===== src/rtl/color_decoder.sv =====
// color_decoder: decodes RGB332 particle colors to counts and totals them per frame.
// Define COLOR_DECODER_ILLEGAL_CNT_EN to add the per-frame illegal_cnt output.
module color_decoder #(
   parameter int color_nbits = 8,
   parameter int NUM_PIXELS  = 307200,
   parameter int SUM_W       = 24
) (
   input  logic                   clk,
   input  logic                   reset_n,
   input  logic                   in_valid,
   output logic                   in_ready,
   input  logic [color_nbits-1:0] in_color,
   input  logic                   in_sof,
   output logic                   count_valid,
   output logic [2:0]             count_out,
   output logic                   illegal,
   output logic [SUM_W-1:0]       frame_sum,
   output logic                   frame_done,
   output logic                   frame_abort
`ifdef COLOR_DECODER_ILLEGAL_CNT_EN
   ,output logic [15:0]           illegal_cnt
`endif
);
   localparam int PW = $clog2(NUM_PIXELS + 1);

   typedef enum logic [1:0] {IDLE, ACCUM, DONE} state_t;

   state_t           state_q, state_d;
   logic [SUM_W-1:0] acc_q, acc_d, frame_sum_q;
   logic [PW-1:0]    pix_q, pix_d;
   logic [2:0]       dec_cnt, count_q;
   logic             dec_ill, xfer, count_valid_q, illegal_q, frame_done_q, frame_abort_q;

   assign in_ready = state_q != DONE;
   assign xfer     = in_valid & in_ready;

   always_comb begin
      dec_cnt = 3'd0;
      dec_ill = 1'b0;
      case (in_color)
         color_nbits'(8'h00): dec_cnt = 3'd0;
         color_nbits'(8'hFF): dec_cnt = 3'd1;
         color_nbits'(8'hFC): dec_cnt = 3'd2;
         color_nbits'(8'hF8): dec_cnt = 3'd3;
         color_nbits'(8'hF4): dec_cnt = 3'd4;
         color_nbits'(8'hF0): dec_cnt = 3'd5;
         color_nbits'(8'hEC): dec_cnt = 3'd6;
         default:             dec_ill = 1'b1;
      endcase
   end

   // An in_sof restarts the frame from either IDLE or ACCUM; completion is checked on the updated count.
   always_comb begin
      state_d = state_q;
      acc_d   = acc_q;
      pix_d   = pix_q;
      case (state_q)
         IDLE, ACCUM: begin
            if (xfer && in_sof) begin
               acc_d   = SUM_W'(dec_cnt);
               pix_d   = PW'(1);
               state_d = ACCUM;
            end else if (xfer && state_q == ACCUM) begin
               acc_d = acc_q + SUM_W'(dec_cnt);
               pix_d = pix_q + PW'(1);
            end
            if (xfer && (in_sof || state_q == ACCUM) && pix_d == PW'(NUM_PIXELS))
               state_d = DONE;
         end
         default: state_d = IDLE;
      endcase
   end

   always_ff @(posedge clk or negedge reset_n) begin
      if (!reset_n) begin
         state_q       <= IDLE;
         acc_q         <= '0;
         pix_q         <= '0;
         frame_sum_q   <= '0;
         count_q       <= '0;
         count_valid_q <= 1'b0;
         illegal_q     <= 1'b0;
         frame_done_q  <= 1'b0;
         frame_abort_q <= 1'b0;
      end else begin
         state_q       <= state_d;
         acc_q         <= acc_d;
         pix_q         <= pix_d;
         count_valid_q <= xfer;
         count_q       <= xfer ? dec_cnt : 3'd0;
         illegal_q     <= xfer & dec_ill;
         frame_done_q  <= state_q == DONE;
         frame_abort_q <= xfer & in_sof & (state_q == ACCUM);
         if (state_q == DONE)
            frame_sum_q <= acc_q;
      end
   end

`ifdef COLOR_DECODER_ILLEGAL_CNT_EN
   logic [15:0] ill_q, ill_d, illegal_cnt_q;

   always_comb begin
      ill_d = ill_q;
      if (xfer && in_sof && state_q != DONE)
         ill_d = 16'(dec_ill);
      else if (xfer && state_q == ACCUM)
         ill_d = (ill_q == 16'hFFFF) ? ill_q : ill_q + 16'(dec_ill);
   end

   always_ff @(posedge clk or negedge reset_n) begin
      if (!reset_n) begin
         ill_q         <= '0;
         illegal_cnt_q <= '0;
      end else begin
         ill_q <= ill_d;
         if (state_q == DONE)
            illegal_cnt_q <= ill_q;
      end
   end

   assign illegal_cnt = illegal_cnt_q;
`endif

   assign count_valid = count_valid_q;
   assign count_out   = count_q;
   assign illegal     = illegal_q;
   assign frame_sum   = frame_sum_q;
   assign frame_done  = frame_done_q;
   assign frame_abort = frame_abort_q;
endmodule


===== config.mk =====
export PLATFORM = ihp-sg13g2
export DESIGN_NAME = color_decoder
export DESIGN_NICKNAME = d
export VERILOG_FILES = /design/src/rtl/color_decoder.sv
export SDC_FILE = /design/constraint.sdc
export NUM_CORES = 1
export LEC_CHECK = 0
export BUFFER_PORTS_ARGS = -buffer_cell sg13g2_buf_2
export CORE_ASPECT_RATIO = 1.5
export CORE_MARGIN = 25
export CORE_UTILIZATION = 52
export CTS_CLUSTER_DIAMETER = 100
export DETAILED_ROUTE_END_ITERATION = 8
export PLACE_DENSITY_LB_ADDON = 0.3
export SLEW_MARGIN = 20
export SYNTH_ARGS = -nofsm -noshare
export SYNTH_HDL_FRONTEND = slang
export SYNTH_SLANG_ARGS = --single-unit

===== constraint.sdc =====
create_clock -name clk -period 2.1 [get_ports clk]
set_clock_uncertainty 0.05 [all_clocks]
set_input_delay 0.42 -clock clk [delete_from_list [all_inputs] [get_ports clk]]
set_output_delay 0.42 -clock clk [all_outputs]
set_load 0.005 [all_outputs]

==> impl_metrics.yaml, run 1 <==
global_route:
  grt_usage: 0.0625
  grt_pass1_wl_um: 19800
  metal4_usage: 0.00631
  grt_pass1_vias: 3069
  grt.busiest_layer: "Metal2"
  grt_max_degree: 17
  grt_use_metal3: 0.0851
  metal2_usage: 0.171
  grt_overflow: 0
  antenna_found_initial: 0
floorplan:
  die_x_um: 145
  core-area_mm2: 0.0132
  placementRows: 37
  ios: 44
  die-area_mm2: 0.0279
  die_y_um: 192
  initial_core_util: 0.534
  num_tap_cells: 0
timing:
  final_max_slew_viol_count: 0
  fin_ws_ns: 0.429
  period_needed_ns: 1.67
  setup_viol: 0
  finalSetupTns_ns: 0
  drv_fanout: 1
  rsz0062_at_grt: "false"
  min_period_over_period: 0.796
  hold_viol_final: 0
  worstMarginPinSlew_ns: 0.320
  relSlewSlack: 0.872
  timing.fmax_mhz: 598
power_and_ir_drop:
  comb_power_share: 0.033
  internal_power_mw: 3.19
  p_seq_frac: 0.540
  power_switching_uw: 561
  max-vdd-ir-drop_uv: 5480
  switching_share: 0.149
  p_leak_nw: 359
  p_clk_frac: 0.428
  powerDensity_mw_per_mm2: 453
placed_design:
  dp_hpwl_um: 9580
  gp_congestion: 0.477
  place_ws_ns: 0.162
  placed_area_mm2: 0.00751
  numPortBuffers: 43
yosys:
  ys_ff_latch: 76
  synthTopCellsByArea: "dfrbpq_1, o21ai_1, mux2_1"
  synth_cells: 411
  ys_seq_area_frac: 0.530
  ys.flop_type: "dfrbpq_1"
  synth.most_common_cell: "dfrbpq_1"
  ys_warn_count: 1
  yosysTopAreaCell: "dfrbpq_1"
  syn_nets: 423
  synth_top_area_share: 0.530
  synthTopCellsByCount: "dfrbpq_1, nor2_1, o21ai_1, nand2_1, nand3_1"
  netlist_area_mm2: 0.00703
  synth.distinct_cells: 33
  syn_area_per_cell_um2: 17.1
setup_path:
  required_ns: 2.22
  path_max_fanout: 8
  crit_chain: "buf_2 -> nand3_1 -> or3_1 -> a221oi_1 -> o21ai_1 -> buf_1 -> or4_1 -> o21ai_1"
  crit_path_max_incr_delay_ns: 0.27
  worst_path_max_delay_cell: "a221oi_1"
  critPathTopFamily: "simple AND/OR/NAND/NOR gates"
  critPathBufInv: 2
  worstPathArrival_ns: 1.79
  path_class: "input pin to flop"
  cp-end-kind: "flop"
  path_common_cell: "o21ai_1"
  startpoint_type: "input pin"
clock_network:
  clockBufferDepth: 2
  clk_pin_slew_ns: 0.03
  clkSinkCount: 76
  cts_max_level: 4
  postCtsSetupBuffers: 0
  cts_hold_buffers: 0
  cts_resized: 0
  clk_latency_ns: 0.30
  cts_buffers: 17
  root_buffer: "buf_8"
  cts_tree: "done"
final_layout:
  final_util: 0.630
  fin_area_mm2: 0.00828
  syn_to_final_growth_pct: 17.8
  layout.nets: 503
  insertedDiodeCount: 0
  nFillCells: 649
  layout-drive-gt1-share: 0.142
detailed_routing:
  metal3WireLength_um: 4710
  wirelength_um: 12400
  drt_pass1_iterations: 4
  wl_metal4_um: 647
  metal2Wirelength_um: 7040
  route.detailed.drc: 0
  vias: 3184
  viasPerCell: 6.46
  drt_iter0_markers: 169
  ant_nets: 0
  routedWlPerCell_um: 25.1
job:
  maxCapViolations: 0
run_status:
  failed_checks: "max-fanout violations"
  outcome: "finished, violations left"
worst_hold_path:
  hold_path.class: "flop to flop"
-- worst min-delay path, cell delays in order (launching register included) --
cell and delay, ns:
dfrbpq_1 0.17, nand2_1 0.04, o21ai_1 0.04
-- worst paths after layout --
kind | cells after the start | start | to | slack (ns)
worst max-delay path | 8 | in_color[7] | acc_q[7] | 0.43
worst min-delay path | 2 | frame_sum[8] | frame_sum[8] | 0.23
worst max register to register | 6 | state_q[1] | pix_q[14] | 0.59
worst min register to register | 2 | frame_sum[8] | frame_sum[8] | 0.23
max in group asynchronous | 3 | reset_n | frame_sum[14] | 1.19
min in group asynchronous | 1 | reset_n | pix_q[6] | 0.29
-- sequential cells by signal, indices dropped and copies added, names as in the netlist --
signal	count
illegal	1
acc_q	24
state_q	2
count_out	3
frame_sum	24
count_valid	1
frame_abort	1
pix_q	19
frame_done	1
-- power by group through the flow --
stage | Sequential [mW] | Combinational (mW) | Clock, mW
3_3_place_gp | 2.04 | 0.121 | 0
3_5_place_dp | 2.04 | 0.124 | 0
6_report | 2.03 | 0.123 | 1.61
4_1_cts | 2.03 | 0.124 | 1.63
2_1_floorplan | 2.04 | 0.0678 | 0
5_1_grt | 2.03 | 0.140 | 1.69
-- final cells by class --
| cell class | instances | area [um2] | share of cell area |
|---|---|---|---|
| sequential | 76 | 3720 | 0.449 |
| multi-input combinational | 302 | 3040 | 0.367 |
| clock buffer | 17 | 749 | 0.0905 |
| timing repair buffer | 80 | 670 | 0.0808 |
| inverter | 14 | 76.2 | 0.00920 |
| clock inverter | 4 | 21.8 | 0.00263 |
-- cell families after synthesis --
group,synth area share
AO/OA/AOI/OAI,0.0931
AND/OR/NAND/NOR,0.261
flip-flops,0.530
buffers and inverters,0.0374
XOR/XNOR,0.0248
multiplexers,0.0542
-- cells in the final DEF (no fill, tap or decap), types with 4 or more instances in the layout --
| cell type | n |
|---|---|
| a21oi_1 | 12 |
| a22oi_1 | 6 |
| and2_1 | 18 |
| buf_1 | 34 |
| buf_16 | 16 |
| buf_2 | 45 |
| dfrbpq_1 | 76 |
| inv_1 | 18 |
| mux2_1 | 21 |
| nand2_1 | 38 |
| nand2b_1 | 7 |
| nand3_1 | 24 |
| nand4_1 | 14 |
| nor2_1 | 45 |
| nor2b_1 | 4 |
| nor3_1 | 13 |
| o21ai_1 | 44 |
| or2_1 | 7 |
| or3_1 | 7 |
| or4_1 | 9 |
| xnor2_1 | 5 |
| xor2_1 | 7 |
-- metal layers --
metal / part of all wire / up-vias
Metal5: 0.000081 / -
Metal2: 0.57 / 1408
Metal4: 0.052 / 2
Metal3: 0.38 / 102
Metal1: - / 1672
-- per-stage QoR --
step	power, mW	hold WS [ns]	cells
6_report	3.76	0.232	493
5_1_grt	3.86	0.239	493
4_1_cts	3.78	0.234	493
3_5_place_dp	2.17	0.227	472
3_3_place_gp	2.16	0.221	472
2_1_floorplan	2.11	0.220	411
Note: power is estimated with default switching activity, not from simulation.
==> run 2, diff against run 1 <==
==> constraint.sdc (replaced) <==
create_clock -name clk -period 1.4 [get_ports clk]
set_clock_uncertainty 0.05 [all_clocks]
set_input_delay 0.28 -clock clk [delete_from_list [all_inputs] [get_ports clk]]
set_output_delay 0.28 -clock clk [all_outputs]
set_load 0.005 [all_outputs]
==> run 2 against run 1 <==
Net effect: the flow still finishes with violations (max-fanout violations); non-clock buffer count increased by 68; clock-buffer cell count unchanged; total power increased by 51%; sequential cell count unchanged; register-to-register slack got worse by 0.53 ns; worst setup slack got worse by 0.36 ns; first-iteration DRC count increased by 23%; sequential share of layout area decreased by 3.1 points.
==> impl_metrics.yaml, run 2 (same netlist as run 1, synthesis figures left out) <==
placed_design:
  numPortBuffers: 43
  place_ws_ns: -0.206
  gp_congestion: 0.481
  place_inst: 535
  dp_hpwl_um: 10200
clock_network:
  clkSinkCount: 76
  clockBufferDepth: 2
  clk_pin_slew_ns: 0.03
  clk_latency_ns: 0.29
  cts_tree: "done"
  cts_buffers: 17
  root_buffer: "buf_8"
  cts_max_level: 4
detailed_routing:
  drt_pass1_iterations: 4
  wirelength_um: 13200
  vias: 3475
  viasPerCell: 6.19
  ant_nets: 0
  route.detailed.drc: 0
  drt_iter0_markers: 208
  routedWlPerCell_um: 23.6
setup_path:
  path_max_fanout: 3
  endpoint: "acc_q[23]"
  rrSetupSlack_ns: 0.06
  path_common_cell: "nor3_2"
  critPathTopFamily: "simple AND/OR/NAND/NOR gates"
  worst_path_max_delay_cell: "dfrbpq_1"
  cp-end-kind: "flop"
  setup.worst_path.start: "acc_q[5]"
  r2r_end: "acc_q[23]"
  crit_chain: "and4_1 -> nand2_2 -> nor3_2 -> buf_2 -> nand4_1 -> buf_1 -> nor3_2 -> mux2_1"
  worstPathArrival_ns: 1.46
  critPathBufInv: 2
  crit_path_max_incr_delay_ns: 0.18
  ff2ff_path_depth: 8
  startpoint_type: "flop"
  crit_cells: 8
  path_class: "flop to flop"
  required_ns: 1.53
  r2r-start: "acc_q[5]"
floorplan:
  die-area_mm2: 0.0279
  die_y_um: 192
  initial_core_util: 0.534
  ios: 44
  core-area_mm2: 0.0132
  num_tap_cells: 0
  die_x_um: 145
  placementRows: 37
final_layout:
  layout-drive-gt1-share: 0.168
  nFillCells: 609
  final_common_cell: "buf_1"
  final_cell_mix: "buf_1, dfrbpq_1, buf_2"
  syn_to_final_growth_pct: 26.6
  final_util: 0.677
  stdcell_count: 561
  layout.nets: 571
  insertedDiodeCount: 0
timing:
  fin_ws_ns: 0.0646
  setup_viol: 0
  timing.fmax_mhz: 749
  rsz0062_at_grt: "true"
  relSlewSlack: 0.910
  min_period_over_period: 0.954
  final_max_slew_viol_count: 0
  hold_viol_final: 0
  drv_fanout: 1
  period_needed_ns: 1.34
  worstMarginPinSlew_ns: 0.226
global_route:
  grt_pass1_vias: 3419
  grt_pass1_wl_um: 21600
  grt_usage: 0.0680
  grt_max_degree: 17
  antenna_found_initial: 0
  grt_overflow: 0
power_and_ir_drop:
  internal_power_mw: 4.81
  p_seq_frac: 0.537
  powerDensity_mw_per_mm2: 637
  power_switching_uw: 857
  switching_share: 0.151
  p_clk_frac: 0.425
  p_leak_nw: 330
  comb_power_share: 0.039
  max-vdd-ir-drop_uv: 6940
job:
  maxCapViolations: 0
run_status:
  failed_checks: "max-fanout violations"
  outcome: "finished, violations left"
worst_hold_path:
  hold_path.class: "input pin to asynchronous set/reset pin"
[run 2: cell types whose count changed in the layout (fill, tap and decap cells not counted), sizes merged]
cell  previous run  this run
buf             97       165
[run 2: metrics by stage]
stage	hold slack [ns]	power, mW	setup TNS, ns	instance area, um2
3_3_place_gp	0.221	3.27	-2.94	8070
4_1_cts	0.191	5.71	0	8850
2_1_floorplan	0.220	3.16	-0.329	7030
3_5_place_dp	0.229	3.28	-3.26	8070
6_report	0.203	5.67	0	8900
5_1_grt	0.184	5.81	-0.00319	8900
[run 2: worst reg2reg max path, stage by stage (launching register included)]
cell and delay [ns]:
dfrbpq_1 0.18, and4_1 0.18, nand2_2 0.06, nor3_2 0.14, buf_2 0.12, nand4_1 0.13, buf_1 0.12, nor3_2 0.07
mux2_1 0.17
[run 2: worst min-delay path by stage]
| stage | depth (start not counted) | slack [ns] | from | end |
|---|---|---|---|---|
| floorplan | 2 | 0.22 | frame_sum[11] | frame_sum[11] |
| global placement | 2 | 0.22 | frame_sum[19] | frame_sum[19] |
| detailed placement | 2 | 0.23 | frame_sum[2] | frame_sum[2] |
| CTS | 1 | 0.19 | reset_n | frame_sum[9] |
| global route | 1 | 0.18 | reset_n | frame_sum[5] |
| finish | 1 | 0.20 | reset_n | frame_sum[3] |
[run 2: cell type report]
| class | count | area [um2] | area share |
|---|---|---|---|
| Clock buffer | 17 | 749 | 0.0842 |
| Timing Repair Buffer | 148 | 1280 | 0.143 |
| Clock inverter | 4 | 21.8 | 0.00245 |
| Inverter | 14 | 76.2 | 0.00856 |
| Sequential cell | 76 | 3730 | 0.419 |
| Multi-Input combinational cell | 302 | 3050 | 0.343 |
[run 2: layer usage]
layer / vias up / track usage / wire length, um
Metal5: - / 0 / 0
Metal4: 0 / 0.00266 / 462
Metal3: 69 / 0.0904 / 4990
Metal2: 1605 / 0.193 / 7790
Metal1: 1801 / - / -
[run 2: power groups by stage]
stage | Clock (mW) | Combinational [mW] | Sequential [mW]
3_3_place_gp | 0 | 0.209 | 3.06
3_5_place_dp | 0 | 0.216 | 3.07
4_1_cts | 2.45 | 0.220 | 3.04
6_report | 2.41 | 0.219 | 3.04
5_1_grt | 2.52 | 0.246 | 3.05
2_1_floorplan | 0 | 0.102 | 3.06
[run 2: what timing repair did]
item	4_1_cts	5_1_grt
resized for setup	0	4
hold buffers	0	0
gates cloned	0	0
setup buffers	1	4
pin swaps	2	5
setup endpoints to repair	1	9
==> run 3, diff against run 2 <==
--- a/config.mk
+++ b/config.mk
@@ -12,6 +12,7 @@
 export CTS_CLUSTER_DIAMETER = 100
 export DETAILED_ROUTE_END_ITERATION = 8
 export PLACE_DENSITY_LB_ADDON = 0.3
+export SKIP_CTS_REPAIR_TIMING = 1
 export SLEW_MARGIN = 20
 export SYNTH_ARGS = -nofsm -noshare
 export SYNTH_HDL_FRONTEND = slang
==> constraint.sdc (replaced) <==
create_clock -name clk -period 1.4 [get_ports clk]
set_clock_uncertainty 0.05 [all_clocks]
set_input_delay 0.14 -clock clk [delete_from_list [all_inputs] [get_ports clk]]
set_output_delay 0.14 -clock clk [all_outputs]
set_load 0.02 [all_outputs]
==> run 3 against run 2 <==
Net effect: the flow still finishes with violations (max-fanout violations); sequential power is essentially flat; worst setup slack lost 0.052 ns; core utilization shrank 0.39 points; first-iteration DRC count grew 6.3%; final area shrank 0.57%; critical path depth shrank 2; non-clock buffer count shrank 3; combinational power is essentially flat; register-to-register slack lost 0.05 ns; cell count shrank 0.53%; via count is essentially flat; total power is essentially flat; largest cell class unchanged.
==> impl_metrics.yaml, run 3 (same netlist as run 1, synthesis figures left out) <==
run_status:
  outcome: "finished, violations left"
  failed_checks: "max-fanout violations"
clock_network:
  cts_buffers: 17
  clk_latency_ns: 0.30
  cts_max_level: 4
  clkSinkCount: 76
  clockBufferDepth: 2
  root_buffer: "buf_8"
  cts_tree: "done"
  clk_pin_slew_ns: 0.03
detailed_routing:
  vias: 3474
  drt_pass1_iterations: 4
  ant_nets: 0
  drt_iter0_markers: 221
  wirelength_um: 13400
  route.detailed.drc: 0
  viasPerCell: 6.23
  routedWlPerCell_um: 24.0
timing:
  min_period_over_period: 0.991
  relSlewSlack: 0.899
  fin_ws_ns: 0.0128
  period_needed_ns: 1.39
  rsz0062_at_grt: "true"
  setup_viol: 0
  drv_fanout: 1
  timing.fmax_mhz: 721
  hold_viol_final: 0
  worstMarginPinSlew_ns: 0.253
  finalSetupTns_ns: 0
  final_max_slew_viol_count: 0
setup_path:
  worstPathArrival_ns: 1.51
  endpoint: "pix_q[16]"
  ff2ff_path_depth: 6
  cp-end-kind: "flop"
  required_ns: 1.52
  r2r-start: "state_q[0]"
  path_max_fanout: 4
  setup.worst_path.start: "state_q[0]"
  r2r_end: "pix_q[16]"
  rrSetupSlack_ns: 0.01
  path_class: "flop to flop"
  startpoint_type: "flop"
job:
  maxCapViolations: 0
power_and_ir_drop:
  max-vdd-ir-drop_uv: 7940
  powerDensity_mw_per_mm2: 641
  power_mw: 5.67
  p_leak_nw: 328
final_layout:
  nFillCells: 629
  final_util: 0.673
  layout-drive-gt1-share: 0.167
  fin_area_mm2: 0.00885
  insertedDiodeCount: 0
  final_cell_mix: "buf_1, dfrbpq_1, buf_2"
  syn_to_final_growth_pct: 25.9
  layout.nets: 568
  final_common_cell: "buf_1"
global_route:
  grt_usage: 0.0680
  antenna_found_initial: 0
  grt_max_degree: 17
  grt_pass1_vias: 3430
  grt_overflow: 0
  grt_pass1_wl_um: 21700
floorplan:
  die-area_mm2: 0.0279
  initial_core_util: 0.534
  num_tap_cells: 0
  placementRows: 37
  die_y_um: 192
  core-area_mm2: 0.0132
  die_x_um: 145
  ios: 44
worst_hold_path:
  hold_path.class: "input pin to asynchronous set/reset pin"
placed_design:
  placed_area_mm2: 0.00796
  gp_congestion: 0.477
  place_ws_ns: -0.0629
  dp_hpwl_um: 10100
  numPortBuffers: 43
## run 3: cell count changes in the layout (fill, tap and decap cells not counted), moves of 2 or more
cell / change
buf_1: +3
buf_4: -3
nor2_1: -3
nor2_2: +3
buf_2: -2
## run 3: final cells by class
type | count | area, um2 | area share
flip-flops and latches | 76 | 3730 | 0.421
multi-input cells | 302 | 3060 | 0.346
repair buffers | 145 | 1210 | 0.137
clock buffers | 17 | 749 | 0.0846
inverters | 14 | 78.0 | 0.00881
clock inverters | 4 | 21.8 | 0.00246
## run 3: how the worst min path moves through the flow
stage	from	to	cells past startpoint
after detailed placement	frame_sum[8]	frame_sum[8]	2
after global routing	reset_n	pix_q[7]	1
after CTS	reset_n	pix_q[7]	1
after floorplan	reset_n	acc_q[0]	0
after global placement	frame_sum[1]	frame_sum[1]	2
final	reset_n	pix_q[7]	1
## run 3: power breakdown
part | switching, mW | internal, mW
sequential | 0.0267 | 3.01
clock | 0.700 | 1.72
combinational | 0.135 | 0.0820
total | 0.861 | 4.81
## run 3: critical path, stage by stage (launching register included)
cell      delay, ns
dfrbpq_2       0.20
nand3b_1       0.17
or4_1          0.29
nor3_1         0.24
a21oi_1        0.13
o21ai_1        0.11
o21ai_1        0.07
## run 3: through the flow
stage                     hold WS [ns]  std cells
after floorplan                  0.187        411
after global placement           0.220        526
after detailed placement         0.225        526
after CTS                      0.00246        547
after global routing           0.00199        558
final                          0.00437        558
## run 3: per-layer routing
layer / part of all wire / wire length (um) / global-route usage / vias to the layer above
Metal5: 0 / 0 / 0 / -
Metal4: 0.052 / 702 / 0.00116 / 0
Metal3: 0.39 / 5160 / 0.0940 / 106
Metal2: 0.56 / 7540 / 0.189 / 1572
Metal1: - / - / - / 1796
